## src/rtl/bus_arbiter_pkg.sv

```systemverilog
// Shared types and defaults for the CPU/DMA bus arbiter.
// State encoding, counter widths and the MIN_CPU_CYCLES load helper.
package bus_arbiter_pkg;

  localparam int unsigned TIMEOUT_CYCLES_DEF = 16;
  localparam int unsigned MIN_CPU_CYCLES_DEF = 2;
  localparam int unsigned STATE_W            = 2;
  localparam int unsigned CD_CNT_W           = 4;
  localparam int unsigned TO_CNT_W           = 5;

  typedef enum logic [STATE_W-1:0] {
    ST_IDLE     = 2'd0,
    ST_DRAIN    = 2'd1,
    ST_GRANT    = 2'd2,
    ST_COOLDOWN = 2'd3
  } arb_state_e;

  // A zero minimum still guarantees the CPU one cycle between grants.
  function automatic logic [CD_CNT_W-1:0] cooldown_load(input int unsigned min_cycles);
    int unsigned eff;
    eff = (min_cycles == 32'd0) ? 32'd1 : min_cycles;
    return CD_CNT_W'(eff - 32'd1);
  endfunction

endpackage

```

## src/rtl/bus_arbiter_if.sv

```systemverilog
// Handshake bundle between the DMA/CPU side (master) and the arbiter (slave).
interface bus_arbiter_if;
  import bus_arbiter_pkg::*;

  logic               BR;
  logic               cpu_busy;
  logic               dma_end;
  logic               BG;
  logic               cpu_hold;
  logic [STATE_W-1:0] arb_state;
  logic               timeout_err;

  modport master (
    output BR, cpu_busy, dma_end,
    input  BG, cpu_hold, arb_state, timeout_err
  );

  modport slave (
    input  BR, cpu_busy, dma_end,
    output BG, cpu_hold, arb_state, timeout_err
  );

endinterface

```

## src/rtl/bus_arbiter_cycle_counter.sv

```systemverilog
// arb_cycle_counter: loadable saturating down-counter with a zero flag.
module arb_cycle_counter #(
  parameter int unsigned WIDTH = 4
) (
  input  logic             clk,
  input  logic             rst,
  input  logic             load,
  input  logic [WIDTH-1:0] load_val,
  input  logic             dec,
  output logic             zero_c
);

  logic [WIDTH-1:0] count_q;
  logic [WIDTH-1:0] count_d;

  // Load has priority; decrement stops at zero.
  always_comb begin
    count_d = count_q;
    if (load) begin
      count_d = load_val;
    end else if (dec && (count_q != '0)) begin
      count_d = count_q - WIDTH'(1);
    end
  end

  always_ff @(posedge clk) begin
    if (rst) begin
      count_q <= '0;
    end else begin
      count_q <= count_d;
    end
  end

  assign zero_c = (count_q == '0);

endmodule

```

## src/rtl/bus_arbiter.sv

```systemverilog
// CPU/DMA bus arbiter: drains CPU accesses, grants the bus, then guarantees CPU cycles.
// Optional grant timeout enabled by defining BUS_ARBITER_TIMEOUT_EN.
module bus_arbiter
  import bus_arbiter_pkg::*;
#(
  parameter int unsigned TIMEOUT_CYCLES = TIMEOUT_CYCLES_DEF,
  parameter int unsigned MIN_CPU_CYCLES = MIN_CPU_CYCLES_DEF
) (
  input logic          CLK,
  input logic          RESET,
  bus_arbiter_if.slave ifc
);

  localparam logic [CD_CNT_W-1:0] CD_LOAD = cooldown_load(MIN_CPU_CYCLES);

  arb_state_e state_q;
  arb_state_e state_d;
  arb_state_e idle_next_c;
  logic       bg_q;
  logic       bg_d;
  logic       hold_q;
  logic       hold_d;
  logic       cd_load_c;
  logic       cd_dec_c;
  logic       cd_zero_c;
  logic       to_fire_c;
  logic       err_set_c;
  logic       timeout_err_c;

  // Request evaluation shared by IDLE and the end of COOLDOWN.
  always_comb begin
    idle_next_c = ST_IDLE;
    if (ifc.BR) begin
      idle_next_c = ifc.cpu_busy ? ST_DRAIN : ST_GRANT;
    end
  end

  always_comb begin
    state_d   = state_q;
    err_set_c = 1'b0;
    bg_d      = 1'b0;
    hold_d    = 1'b0;
    case (state_q)
      ST_IDLE: state_d = idle_next_c;
      ST_DRAIN: begin
        if (!ifc.BR) begin
          state_d = ST_IDLE;
        end else if (!ifc.cpu_busy) begin
          state_d = ST_GRANT;
        end
      end
      // A normal release takes priority over the timeout.
      ST_GRANT: begin
        if (ifc.dma_end || !ifc.BR) begin
          state_d = ST_COOLDOWN;
        end else if (to_fire_c) begin
          state_d   = ST_COOLDOWN;
          err_set_c = 1'b1;
        end
      end
      ST_COOLDOWN: begin
        if (cd_zero_c) begin
          state_d = idle_next_c;
        end
      end
      default: state_d = ST_IDLE;
    endcase
    bg_d   = (state_d == ST_GRANT);
    hold_d = (state_d == ST_DRAIN) || (state_d == ST_GRANT);
  end

  always_ff @(posedge CLK) begin
    if (RESET) begin
      state_q <= ST_IDLE;
      bg_q    <= 1'b0;
      hold_q  <= 1'b0;
    end else begin
      state_q <= state_d;
      bg_q    <= bg_d;
      hold_q  <= hold_d;
    end
  end

  assign cd_load_c = (state_d == ST_COOLDOWN) && (state_q != ST_COOLDOWN);
  assign cd_dec_c  = (state_q == ST_COOLDOWN);

  arb_cycle_counter #(
    .WIDTH (CD_CNT_W)
  ) u_cooldown_cnt (
    .clk      (CLK),
    .rst      (RESET),
    .load     (cd_load_c),
    .load_val (CD_LOAD),
    .dec      (cd_dec_c),
    .zero_c   (cd_zero_c)
  );

`ifdef BUS_ARBITER_TIMEOUT_EN
  localparam int unsigned         TO_EFF  = (TIMEOUT_CYCLES == 32'd0) ? 32'd1 : TIMEOUT_CYCLES;
  localparam logic [TO_CNT_W-1:0] TO_LOAD = TO_CNT_W'(TO_EFF - 32'd1);

  logic to_load_c;
  logic to_dec_c;
  logic to_zero_c;
  logic err_q;
  logic err_d;

  // Counts down the remaining grant cycles; zero in GRANT means the budget is spent.
  assign to_load_c = (state_d == ST_GRANT) && (state_q != ST_GRANT);
  assign to_dec_c  = (state_q == ST_GRANT);

  arb_cycle_counter #(
    .WIDTH (TO_CNT_W)
  ) u_timeout_cnt (
    .clk      (CLK),
    .rst      (RESET),
    .load     (to_load_c),
    .load_val (TO_LOAD),
    .dec      (to_dec_c),
    .zero_c   (to_zero_c)
  );

  assign to_fire_c = to_zero_c;
  assign err_d     = err_q | err_set_c;

  always_ff @(posedge CLK) begin
    if (RESET) begin
      err_q <= 1'b0;
    end else begin
      err_q <= err_d;
    end
  end

  assign timeout_err_c = err_q;
`else
  logic unused_timeout_cfg;
  assign unused_timeout_cfg = ^{TO_CNT_W'(TIMEOUT_CYCLES), err_set_c};
  assign to_fire_c          = 1'b0;
  assign timeout_err_c      = 1'b0;
`endif

  assign ifc.BG          = bg_q;
  assign ifc.cpu_hold    = hold_q;
  assign ifc.arb_state   = state_q;
  assign ifc.timeout_err = timeout_err_c;

endmodule

```

## src/flat_wrapper.sv

```systemverilog
// flat-port wrapper written by rule: the top's interface ports become plain ports
module bus_arbiter_flat import bus_arbiter_pkg::*;
#(
  parameter int unsigned TIMEOUT_CYCLES = TIMEOUT_CYCLES_DEF,
  parameter int unsigned MIN_CPU_CYCLES = MIN_CPU_CYCLES_DEF
)
  (CLK, RESET, ifc_BR, ifc_cpu_busy, ifc_dma_end, ifc_BG, ifc_cpu_hold, ifc_arb_state, ifc_timeout_err);
  bus_arbiter_if ifc_i ();
  input logic CLK;
  input logic RESET;
  input wire logic [$bits(ifc_i.BR)-1:0] ifc_BR;
  input wire logic [$bits(ifc_i.cpu_busy)-1:0] ifc_cpu_busy;
  input wire logic [$bits(ifc_i.dma_end)-1:0] ifc_dma_end;
  output wire logic [$bits(ifc_i.BG)-1:0] ifc_BG;
  output wire logic [$bits(ifc_i.cpu_hold)-1:0] ifc_cpu_hold;
  output wire logic [$bits(ifc_i.arb_state)-1:0] ifc_arb_state;
  output wire logic [$bits(ifc_i.timeout_err)-1:0] ifc_timeout_err;
  assign ifc_i.BR = ifc_BR;
  assign ifc_i.cpu_busy = ifc_cpu_busy;
  assign ifc_i.dma_end = ifc_dma_end;
  assign ifc_BG = ifc_i.BG;
  assign ifc_cpu_hold = ifc_i.cpu_hold;
  assign ifc_arb_state = ifc_i.arb_state;
  assign ifc_timeout_err = ifc_i.timeout_err;
  bus_arbiter #(.TIMEOUT_CYCLES(TIMEOUT_CYCLES), .MIN_CPU_CYCLES(MIN_CPU_CYCLES)) u_core (.CLK(CLK), .RESET(RESET), .ifc(ifc_i));
endmodule
```

## config.mk

```make
export PLATFORM = ihp-sg13g2
export DESIGN_NAME = bus_arbiter_flat
export DESIGN_NICKNAME = d
export VERILOG_FILES = /design/src/rtl/bus_arbiter_pkg.sv /design/src/rtl/bus_arbiter_if.sv /design/src/rtl/bus_arbiter_cycle_counter.sv /design/src/rtl/bus_arbiter.sv /design/src/flat_wrapper.sv
export SDC_FILE = /design/constraint.sdc
export NUM_CORES = 1
export LEC_CHECK = 0
export BUFFER_PORTS_ARGS = -buffer_cell sg13g2_buf_1
export CORE_AREA = 22 22 85 88
export CTS_CLUSTER_SIZE = 4
export DETAILED_ROUTE_END_ITERATION = 10
export DIE_AREA = 0 0 107 110
export GPL_ROUTABILITY_DRIVEN = 0
export PLACE_DENSITY_LB_ADDON = 0.2
export RECOVER_POWER = 100
export SYNTH_ARGS = -nofsm -noshare
export SYNTH_HDL_FRONTEND = slang
export SYNTH_HIERARCHICAL = 1
export SYNTH_SLANG_ARGS = --single-unit
```

## constraint.sdc

```tcl
create_clock -name CLK -period 3.1 [get_ports CLK]
set_clock_uncertainty 0.2 [all_clocks]
set_input_delay 0.155 -clock CLK [delete_from_list [all_inputs] [get_ports CLK]]
set_output_delay 0.155 -clock CLK [all_outputs]
set_load 0.01 [all_outputs]
```

Word-level counts from Yosys, hierarchy flattened
Cells that the tools add are included.
- output and inout port bits: 5
- word-level logic and storage cells: 32
- bits of input ports: 5
- register bits: 8
- equality and inequality tests: 7
- multiplexer cells: 9
- add/subtract/negate cells: 1
- reductions and logical operators: 10
- operators with widths (kind ; number):
    $mux W2 ; 6
    $eq A2 B2 Y1 const B ; 4
    $pmux W2 S4 ; 1
    $eq A2 B1 Y1 const B ; 2
    $logic_not A4 Y1 ; 1
    $reduce_bool A4 Y1 ; 1
    $sub A4 B1 Y4 const B ; 1
    $logic_and A1 B1 Y1 ; 2
    $logic_not A2 Y1 ; 1
    $logic_or A1 B1 Y1 ; 2
    $mux W1 ; 2
    $ne A2 B2 Y1 const B ; 1
    $reduce_bool A2 Y1 ; 1
    $reduce_or A2 Y1 ; 1
    $logic_not A1 Y1 ; 1

Longest topological paths before layout
Gate-level depths: netlist (run 1).
- depth after elaboration: 7
- gate-level depth with buffers: 5
- mapped depth without buffers: 5

Hierarchy
Netlist (run 1), hierarchy kept.
- modules (own cells, without submodules) (module ; area each (um^2) ; instances ; cells an instance ; sequential area each (um^2)):
    arb_cycle_counter ; 446.3 ; 1 ; 29 ; 196.0
    bus_arbiter ; 393.7 ; 1 ; 25 ; 196.0

Least setup slack after synthesis (run 1)
Ideal clock, no wire load.
- path kind: register -> register
- from: register u_core.state_q[1] (netlist: u_core/ifc.arb_state[1])
- to: register u_core.u_cooldown_cnt.count_q[2]
- period minus slack after synthesis: 1206 ps
- path slack: 1894 ps
- library setup time: 139 ps
- arrival time: 867 ps
- required time: 2761 ps
- stages on the path, launching flop included: 6
- path buffers: 0
- cell sequence: dfrbpq_1 > nor2b_2 > nor2b_1 > or2_1 > a21oi_1 > nor4_1
- cells in the longest elaborated chain, start to end: 6
- elaborated cells on any way between the ends: 14
- classes of those cells: eq/ne (5); mux (5); reduce/logical (4)
- ends and longest elaborated chain (what ; line ; RTL):
    start, declared ; bus_arbiter.sv:16 ; arb_state_e state_q;
    start signal, assigned ; bus_arbiter.sv:78 ; state_q <= state_d;
    $mux W2 ; bus_arbiter.sv:48 ; end else if (!ifc.cpu_busy) begin
    $mux W2 ; bus_arbiter.sv:46 ; if (!ifc.BR) begin
    $pmux W2 S4 ; bus_arbiter.sv:43 ; case (state_q)
    $eq A2 B2 Y1 ; bus_arbiter.sv:84 ; assign cd_load_c = (state_d == ST_COOLDOWN) && (state_q != ST_COOLDOWN);
    $logic_and A1 B1 Y1 (*) ; bus_arbiter.sv:84 ;
    named net u_core.cd_load_c ; bus_arbiter.sv:23 ; logic cd_load_c;
    $reduce_or A2 Y1 (no source line) (*) ; -- ;
    end signal, assigned ; bus_arbiter_cycle_counter.sv:30 ; count_q <= count_d;
    end, declared ; bus_arbiter_cycle_counter.sv:13 ; logic [WIDTH-1:0] count_q;
The timed path passes the listed nets; every way through them passes the cells marked *.
A chain may end at the register's enable or synchronous reset.

Worst setup path in the final report (run 1)
- from: input port ifc_BR
- to: register u_core.u_cooldown_cnt.count_q[2]
- cells in the longest elaborated chain, start to end: 7
- elaborated cells on any way between the ends: 10
- classes of those cells: eq/ne (1); mux (5); reduce/logical (4)
- ends and longest elaborated chain (what ; line ; RTL):
    start, declared ; flat_wrapper.sv:11 ; input wire logic [$bits(ifc_i.BR)-1:0] ifc_BR;
    $logic_not A1 Y1 ; -- ;
    $logic_or A1 B1 Y1 ; bus_arbiter.sv:54 ; if (ifc.dma_end || !ifc.BR) begin
    $mux W2 ; bus_arbiter.sv:54 ;
    $pmux W2 S4 (*) ; bus_arbiter.sv:43 ;
    $eq A2 B2 Y1 (*) ; bus_arbiter.sv:84 ;
    $logic_and A1 B1 Y1 (*) ; bus_arbiter.sv:84 ;
    named net u_core.cd_load_c ; bus_arbiter.sv:23 ;
    $reduce_or A2 Y1 (no source line) (*) ; -- ;
Marked as above.

==> results.md, run 1 <==
- Proportion of synthesized area in mux cells: 0
- Syn Std Cell Area: around 840 sq um
- Detailed Place HPWL: 1.13 mm
- Seq/Total Area, Yosys: 0.467
- Ant. Diodes: 0
- Most frequent cells in the layout: 9 x buf_1, 9 x tiehi, 8 x dfrbpq_1
- PwrDens: between 200 and 250 mW/mm^2
- Yosys cell types: 23
- First-pass iteration count of the detailed router: 4
- Synth-to-layout area growth: 19.0%
- Final setup violation count: 0
- Status: finished, final reports clean
- CP Class: primary input to register
- Crit path max fanout: 8
- Post-synthesis compound-gate area fraction: 0.132
- Height of the die: 110 um
- Slew of the pin with the lowest slew margin: between 300 and 400 ps
- Vias in the first global route: around 400
- Worst rel slew slack: 0.877
- Syn Inst Count: 54
- Max-fanout violation count: 0
- Vias after detailed routing: 385
- Total global routing overflow: 0
- Worst vdd ir: between 1.5 and 2 mV
- Tap Cells: 0
- First-pass GRT wire length: between 2 and 2.5 mm
- Yosys top cell area share: 0.467
- Mean Syn Cell Area: about 16 sq um
- Share of layout cells above drive strength 1: 0.0789
- Initial antenna violation count: 0
- Die X: between 100 and 150 um
- Fill count: 300
- Critical Path RT: 2920 ps
- Yosys top cell by area: dfrbpq_1
- Metal2 WL: roughly 770 um
- Root Driver: buf_2
- Max frequency: just over 0.7 GHz
- Main combinational cell family by area after synthesis: simple AND/OR/NAND/NOR gates
- Area share of and/or/nand/nor cells after synthesis: 0.335
- Ys Warns: 5
- Post-route ant nets: 0
- Crit-path cells: dlygate4sd3_1 > buf_1 > nor2b_1 > nor2b_1 > buf_1 > or2_1 > a21oi_1 > nor4_1
- Worst hold-check path type: primary input to register
- Maximum clock insertion buffer count: 2
- Worst skew pair latency: 150 ps
- #FFs+latches synth: 8
- Via density: between 5 and 6
- Setup TNS: 0 ps
- Footprint of the multi-input gates: 377 sq um
- Total CTS buffers: 3
- Register area: between 300 and 400 sq um
- Pins over their slew limit: 0
- Crit path time final: about 1400 ps
- Iter 0 DRT Violations: 23
- Number of placement rows: 17
- Max_cap viols: 0
- DR WL Metal4: about 4 um
- Final hold viol count: 0
- CP max-delay cell: dlygate4sd3_1
- Static leakage: ~190 nW
- RSZ-0062 raised after global routing: no
- WL Metal3: 648 um
- Slowest stage delay, CP: between 300 and 400 ps
- Ranking of synthesized cells by area: dfrbpq_1 47%, a21oi_1 5.4%, nor2b_1 5.4%
- DP Cell Count: between 70 and 80
- Htree depth: 1
- Post-Route WL: around 1.4 mm
- DRC errors left: 0
- Xor/xnor share of the synthesized area: 0
- Total GRT Usage: 0.0199
- Nets: 83
- Post-CTS Setup Repair Bufs: 0
- Port-buffer cells: 8
- Worst path arrival time: about 1200 ps
- Core Util, Final: 0.247
- CTS tree: built
- Die Area: 0.0118 sq mm
- Largest net degree at the start of global routing: 9
- WL/cell: between 15 and 20 um
- Startpoint Class: primary input
- Clock sinks: 8
- Effective utilization at floorplan: 0.208
- CP Capture Type: register
- Clock transition at path regs: approximately 50 ps
- Tcrit/Tclk final: 0.450
- Post-route insts no fill: 76
- Core ar.: 0.00404 sq mm
- I/O Pins: 10
==> cells in the mapped netlist <==
cell,count
nor4_1,2
a221oi_1,3
tielo,1
nand2_1,3
inv_1,5
nor4_2,1
tiehi,2
or2_1,1
a21o_1,1
and3_1,1
nand2b_2,1
o21ai_1,1
and2_1,3
buf_1,1
nor2b_1,5
or3_1,1
nand2_2,1
nor2b_2,2
nor3_1,1
dfrbpq_1,8
a21oi_1,5
nand3b_1,1
nand2b_1,4
==> kinds of logic after synthesis <==
group	Yosys count
flops	8
compound gates	10
buf+inv	6
simple gates	27
other cells	3
==> timing repair <==
item / 4_1_cts / 5_1_grt
endpoints found under the hold margin: 1 / 0
resized for setup: 0 / 0
hold buffers: 1 / 0
==> per-stage QoR <==
stage | setup WS [ps] | area (sq um) | power, mW | hold WS (ps)
floorplan | 1890 | 913 | 0.171 | 7.72
global placement | 1830 | 971 | 0.179 | 155
detailed placement | 1810 | 971 | 0.179 | 153
CTS | 1700 | 1010 | 0.222 | 18.9
global route | 1620 | 1000 | 0.230 | 22.9
finish | 1700 | 1000 | 0.218 | 28.2
==> state kept, by name, summed over array words and instances (netlist names) <==
register	cells
u_core/ifc.arb_state	2
u_core/u_cooldown_cnt/count_q	4
u_core/ifc.cpu_hold	1
u_core/ifc.BG	1
==> final timing paths <==
path | startpoint | end | slack, ps | cells past startpoint
setup reg to reg | u_core/u_cooldown_cnt/count_q[1] | u_core/ifc.BG | 1790 | 4
hold reg to reg | u_core/ifc.arb_state[1] | u_core/ifc.arb_state[1] | 180 | 2
setup / recovery | ifc_BR | u_core/u_cooldown_cnt/count_q[2] | 1700 | 8
hold / removal | ifc_cpu_busy | u_core/ifc.arb_state[1] | 30 | 3
==> critical path: cells and delay by family <==
family	cells	cell delay (ps)
buf+inv	3	600
simple gates	4	420
compound gates	1	30
==> power breakdown <==
part / switching [mW] / internal [mW]
Combinational: 0.0128 / 0.0124
Sequential: 0.00378 / 0.148
Clock: 0.0223 / 0.0191
==> per-layer routing <==
metal / track usage / share of wire / up-vias
Metal5: 0 / 0 / -
Metal4: 0 / 0.0028 / 0
Metal3: 0.0328 / 0.46 / 4
Metal2: 0.0482 / 0.54 / 162
Metal1: - / - / 219
==> cell type report <==
class | count | share of cell area
tie | 13 | 0.0944
sequential | 8 | 0.392
inverter | 5 | 0.0272
multi-input combinational | 37 | 0.377
clock buffer | 3 | 0.0272
timing repair buffer | 10 | 0.0817
Note: power is estimated with default switching activity, not from simulation.
==> run 2, diff against run 1 <==
--- a/config.mk
+++ b/config.mk
@@ -5,6 +5,7 @@
 export SDC_FILE = /design/constraint.sdc
 export NUM_CORES = 1
 export LEC_CHECK = 0
+export ABC_AREA = 1
 export BUFFER_PORTS_ARGS = -buffer_cell sg13g2_buf_1
 export CORE_AREA = 22 22 85 88
 export CTS_CLUSTER_SIZE = 4
==> constraint.sdc (replaced) <==
create_clock -name CLK -period 1.22 [get_ports CLK]
set_clock_uncertainty 0.2 [all_clocks]
set_input_delay 0.061 -clock CLK [delete_from_list [all_inputs] [get_ports CLK]]
set_output_delay 0.061 -clock CLK [all_outputs]
set_load 0.01 [all_outputs]
==> results.md, run 2 <==
- Status: finished, final reports clean
- Total power: 0.595 mW
- Via density: roughly 4.3
- Fill count: 293
- Worst hold-check path type: register to register
- Clock sinks: 8
- Yosys cell types: 22
- Htree depth: 1
- Crit path time final: ~1200 ps
- Max frequency: around 0.86 GHz
- Die Area: about 0.012 sq mm
- Final hold viol count: 0
- Ant. Diodes: 0
- Most frequent cells in the layout: 12 x buf_1, 12 x nand2_1, 9 x tiehi
- First-pass GRT wire length: between 2 and 2.5 mm
- Total CTS buffers: 3
- WL Metal3: roughly 590 um
- Worst skew pair latency: 150 ps
- WL/cell: around 15 um
- Critical Path RT: around 1000 ps
- Height of the die: 110 um
- Final setup violation count: 0
- Post-route ant nets: 0
- Combinational share of power: 0.174
- Yosys top cell by area: dfrbpq_1
- Nets: roughly 100
- Maximum clock insertion buffer count: 2
- Largest register FFs: 4
- Share of layout cells above drive strength 1: 0.156
- Worst vdd ir: 1.06 mV
- Sw power: about 0.12 mW
- R2r startpoint: u_core/u_cooldown_cnt/count_q[0]
- Largest net degree at the start of global routing: 8
- DR WL Metal4: around 4 um
- Tcrit/Tclk final: 0.951
- CP Capture Type: register
- Setup TNS: 0 ps
- Detailed Place HPWL: 1.22 mm
- Worst rel slew slack: 0.941
- Vias in the first global route: 436
- Static leakage: 181 nW
- Total global routing overflow: 0
- Worst R2R Path Depth: 7
- #FFs+latches synth: 8
- Seq/Total Area, Yosys: 0.435
- Tap Cells: 0
- Synth-to-layout area growth: 28.0%
- Worst path arrival time: 980 ps
- Total GRT Usage: 0.0197
- Internal power: between 0.4 and 0.5 mW
- Metal2 usage: 0.0507
- Max-fanout violation count: 0
- Number of placement rows: 17
- Hold_sp: u_core/u_cooldown_cnt/count_q[3]
- First-pass iteration count of the detailed router: 4
- Largest reg by FF count: u_core/u_cooldown_cnt/count_q
- Initial antenna violation count: 0
- Most common cell in the synthesized netlist: nand2_1
- Ys flop type: dfrbpq_1
- RSZ-0062 raised after global routing: no
- Grt Metal3 use: 0.0303
- Syn Inst Count: 67
- Mean Syn Cell Area: between 10 and 15 sq um
- Post-layout worst setup margin: about 60 ps
- CTS tree: built
- Root Driver: buf_2
- Clock power share: 0.177
- Worst hold path depth: 2
- DRC errors left: 0
- Ranking of synthesized cells by area: dfrbpq_1 44%, nand2_1 8.9%, inv_1 5.4%
- Die X: around 110 um
- Core ar.: slightly above 0.004 sq mm
- Sw frac: 0.203
- R2r endpoint: u_core/ifc.cpu_hold
- Metal4 Track Usage GR: 0
- Metal2 WL: ~840 um
- CP Class: primary input to register
- Max_cap viols: 0
- Post-Route WL: around 1.4 mm
- Sequential power share: 0.649
- Iter 0 DRT Violations: 8
- Crit path max fanout: 3
- Ys Warns: 5
- Syn Std Cell Area: 900 sq um
- Pins over their slew limit: 0
- Post-Place Setup Slack: about 120 ps
- Clock transition at path regs: roughly 50 ps
- I/O Pins: 10
- Worst reg2reg setup slack: about 100 ps
- Startpoint Class: primary input
- PwrDens: around 520 mW/mm^2
- Port-buffer cells: 8
- Yosys top cell area share: 0.435
- Effective utilization at floorplan: 0.223
- Hold EP: u_core/u_cooldown_cnt/count_q[3]
- Slew of the pin with the lowest slew margin: approximately 150 ps
- Commonest cells post-synth: 11 x nand2_1, 9 x inv_1, 8 x dfrbpq_1
- Grt peak-use layer: Metal2
- Vias after detailed routing: about 410
-- run 2: cell types whose count changed in the layout (fill, tap and decap cells not counted), moves of 4 or more --
cell	before	now
nor2_1	0	7
nand2b_1	4	0
nand2_1	3	12
nor2b_1	6	1
-- run 2: kinds of logic (layout without fill, tap and decap cells) --
logic type / after synthesis / in the layout / synth area share
flops: 8 / 8 / 0.435
buf+inv: 13 / 32 / 0.0948
other cells: 3 / 13 / 0.0242
simple gates: 32 / 32 / 0.317
xor+xnor: 2 / 2 / 0.0323
compound gates: 9 / 9 / 0.0968
-- run 2: how the worst max path moves through the flow --
stage                                           from                          endpoint  slack, ps  cells past startpoint
finish                                   ifc_dma_end  u_core/u_cooldown_cnt/count_q[2]         60                      8
global route        u_core/u_cooldown_cnt/count_q[0]               u_core/ifc.cpu_hold          9                      7
CTS                                           ifc_BR  u_core/u_cooldown_cnt/count_q[2]         30                      9
detailed placement  u_core/u_cooldown_cnt/count_q[0]               u_core/ifc.cpu_hold        120                     10
global placement    u_core/u_cooldown_cnt/count_q[0]               u_core/ifc.cpu_hold        130                     10
floorplan           u_core/u_cooldown_cnt/count_q[0]               u_core/ifc.cpu_hold        130                     10
-- run 2: per-layer routing --
layer   share of wire  up-vias
Metal1              -      258
Metal2           0.58      154
Metal3           0.41        2
Metal4         0.0028        0
Metal5              0        -
-- run 2: power by group through the flow --
stage | Clock [mW] | Sequential [mW] | Combinational [mW]
2_1_floorplan | 0 | 0.394 | 0.0639
3_3_place_gp | 0 | 0.391 | 0.0980
3_5_place_dp | 0 | 0.392 | 0.0984
4_1_cts | 0.113 | 0.386 | 0.106
5_1_grt | 0.121 | 0.387 | 0.118
6_report | 0.105 | 0.386 | 0.103
-- run 2: cell type report --
class	instances	area [sq um]	area share
multi-input cells	43	394	0.342
flip-flops and latches	8	392	0.340
repair buffers	17	161	0.140
tie cells	13	94.3	0.0819
inverters	12	83.5	0.0724
clock buffers	3	27.2	0.0236
-- run 2: metrics by stage --
stage | std cells | hold WS [ps] | area (sq um) | util
6_report | 96 | 117 | 1150 | 0.285
5_1_grt | 96 | 153 | 1150 | 0.285
4_1_cts | 97 | 125 | 1160 | 0.287
3_5_place_dp | 90 | 96.0 | 1070 | 0.264
3_3_place_gp | 90 | 98.7 | 1070 | 0.264
2_1_floorplan | 77 | -86.3 | 973 | -
-- run 2: worst max-delay path, stage by stage --
cell and delay (ps):
dlygate4sd3_1 360, buf_1 80, o21ai_1 140, inv_2 70
buf_2 90, a21oi_1 70, nor2_1 50, nor3_1 70
-- run 2: repair_timing --
| item | 4_1_cts | 5_1_grt |
|---|---|---|
| setup buffers | 0 | 0 |
| setup endpoints to repair | 0 | 2 |
| hold buffers | 4 | 0 |
| gates resized for setup | 0 | 3 |
| endpoints found under the hold margin | 5 | 0 |
==> run 3, diff against run 2 <==
--- a/config.mk
+++ b/config.mk
@@ -7,10 +7,10 @@
 export LEC_CHECK = 0
 export ABC_AREA = 1
 export BUFFER_PORTS_ARGS = -buffer_cell sg13g2_buf_1
-export CORE_AREA = 22 22 85 88
+export CORE_AREA = 20 20 83 86
 export CTS_CLUSTER_SIZE = 4
 export DETAILED_ROUTE_END_ITERATION = 10
-export DIE_AREA = 0 0 107 110
+export DIE_AREA = 0 0 103 106
 export GPL_ROUTABILITY_DRIVEN = 0
 export PLACE_DENSITY_LB_ADDON = 0.2
 export RECOVER_POWER = 100
==> results.md, run 3 (synthesized netlist as in run 2, its figures left out) <==
- Status: finished, final reports clean
- Crit path time final: around 1200 ps
- Critical Path RT: around 1100 ps
- Tcrit/Tclk final: 0.951
- R2r startpoint: u_core/u_cooldown_cnt/count_q[0]
- Worst R2R Path Depth: 7
- Post-Place Setup Slack: ~120 ps
- Worst rel slew slack: 0.934
- Pins over their slew limit: 0
- Worst reg2reg setup slack: about 110 ps
- WL Metal3: ~600 um
- Die Area: between 0.01 and 0.015 sq mm
- CTS tree: built
- Largest reg by FF count: u_core/u_cooldown_cnt/count_q
- Final setup violation count: 0
- Metal2 usage: 0.0566
- Max frequency: around 0.86 GHz
- Die X: 103 um
- DR WL Metal4: 0 um
- Final hold viol count: 0
- Worst skew pair latency: 150 ps
- Maximum clock insertion buffer count: 2
- Vias after detailed routing: between 400 and 500
- Most frequent cells in the layout: 13 x buf_1, 12 x nand2_1, 9 x tiehi
- Via density: 4.29
- Synth-to-layout area growth: 27.6%
- Total GRT Usage: 0.0221
- Worst path arrival time: ~990 ps
- Grt Metal3 use: 0.0349
- Hold_sp: u_core/u_cooldown_cnt/count_q[3]
- Setup TNS: 0 ps
- Startpoint Class: primary input
- Max-fanout violation count: 0
- Root Driver: buf_2
- Vias in the first global route: 467
- Initial antenna violation count: 0
- Slowest stage delay, CP: between 300 and 400 ps
- Height of the die: about 110 um
- Tap Cells: 0
- CP max-delay cell: dlygate4sd3_1
- Clock transition at path regs: approximately 50 ps
- Static leakage: ~170 nW
- Commonest non-fill, non-tap cell in the layout: buf_1
- First-pass GRT wire length: about 2.5 mm
- Ant. Diodes: 0
- Number of placement rows: 16
- Crit path max fanout: 3
- Iter 0 DRT Violations: 16
- Worst hold path depth: 2
- Htree depth: 1
- Port-buffer cells: 8
- Clock sinks: 8
- Core ar.: 0.00377 sq mm
- Core Util, Final: 0.304
- Fill count: 266
- Largest net degree at the start of global routing: 8
- Max_cap viols: 0
- CP Class: primary input to register
- Effective utilization at floorplan: 0.238
- I/O Pins: 10
- Slew of the pin with the lowest slew margin: approximately 160 ps
- Post-Route WL: between 1 and 1.5 mm
- CP Capture Type: register
- Metal4 Track Usage GR: 0
- Post-route ant nets: 0
- Crit-path cells: dlygate4sd3_1 > buf_1 > o21ai_1 > inv_2 > buf_1 > a21oi_1 > nor2_1 > nor3_1
- RSZ-0062 raised after global routing: no
- Register area: just under 400 sq um
- Largest register FFs: 4
- Metal2 WL: 863 um
- Total CTS buffers: 3
- Cell mode on critical path: buf_1
- First-pass iteration count of the detailed router: 2
- Worst vdd ir: roughly 2.5 mV
- Hold EP: u_core/u_cooldown_cnt/count_q[3]
- Total global routing overflow: 0
- R2r endpoint: u_core/ifc.cpu_hold
- Detailed Place HPWL: around 1.2 mm
- WL/cell: around 15 um
- Worst hold-check path type: register to register
- DRC errors left: 0
- Grt peak-use layer: Metal2
- Nets: slightly above 100
- PwrDens: about 520 mW/mm^2
- Share of layout cells above drive strength 1: 0.146
- Footprint of the multi-input gates: slightly below 400 sq um
- Post-layout worst setup margin: between 60 and 70 ps
run 3: cell count changes in the layout (fill, tap and decap cells not counted):
| cell | delta |
|---|---|
| a21oi_1 | +1 |
| a21oi_2 | -1 |
| buf_1 | +1 |
| buf_2 | -1 |
| nor2_1 | -1 |
| nor2_2 | +1 |
run 3: worst max path at each step:
| stage | from | end | slack [ps] |
|---|---|---|---|
| 4_1_cts | ifc_BR | u_core/u_cooldown_cnt/count_q[2] | 40 |
| 3_5_place_dp | u_core/u_cooldown_cnt/count_q[0] | u_core/ifc.cpu_hold | 120 |
| 2_1_floorplan | u_core/u_cooldown_cnt/count_q[0] | u_core/ifc.cpu_hold | 130 |
| 5_1_grt | ifc_dma_end | u_core/u_cooldown_cnt/count_q[2] | 2 |
| 6_report | ifc_dma_end | u_core/u_cooldown_cnt/count_q[2] | 60 |
| 3_3_place_gp | u_core/ifc.arb_state[1] | u_core/u_cooldown_cnt/count_q[2] | 150 |
run 3: critical path: cells and delay by family:
kind | cells | cell delay, ps
simple gates | 2 | 120
compound gates | 2 | 210
buf+inv | 4 | 600
run 3: area by class of cell:
cell class,count,area share
clock buffer,3,0.0237
inverter,12,0.0727
multi-input combinational,43,0.341
sequential,8,0.341
tie,13,0.0821
timing repair buffer,17,0.139
run 3: power breakdown:
group | total, mW | switching, mW | internal [mW]
Sequential | 0.387 | 0.00809 | 0.379
Clock | 0.108 | 0.0595 | 0.0487
Combinational | 0.103 | 0.0573 | 0.0455
run 3: metal layers:
layer / part of all wire / vias up
Metal1: - / 255
Metal2: 0.59 / 157
Metal3: 0.41 / 0
Metal4: 0 / 0
Metal5: 0 / -
run 3: what timing repair did:
item	4_1_cts	5_1_grt
setup buffers	0	1
hold buffers	4	0
resized for setup	0	2
setup endpoints to repair	0	2
endpoints found under the hold margin	5	0
run 3: through the flow:
step / hold slack [ps] / std cells / area, sq um / power (mW)
floorplan: -86.3 / 77 / 973 / 0.458
CTS: 119 / 96 / 1150 / 0.607
detailed placement: 99.2 / 89 / 1060 / 0.489
global route: 134 / 96 / 1150 / 0.629
global placement: 97.2 / 89 / 1060 / 0.489
finish: 114 / 96 / 1150 / 0.598
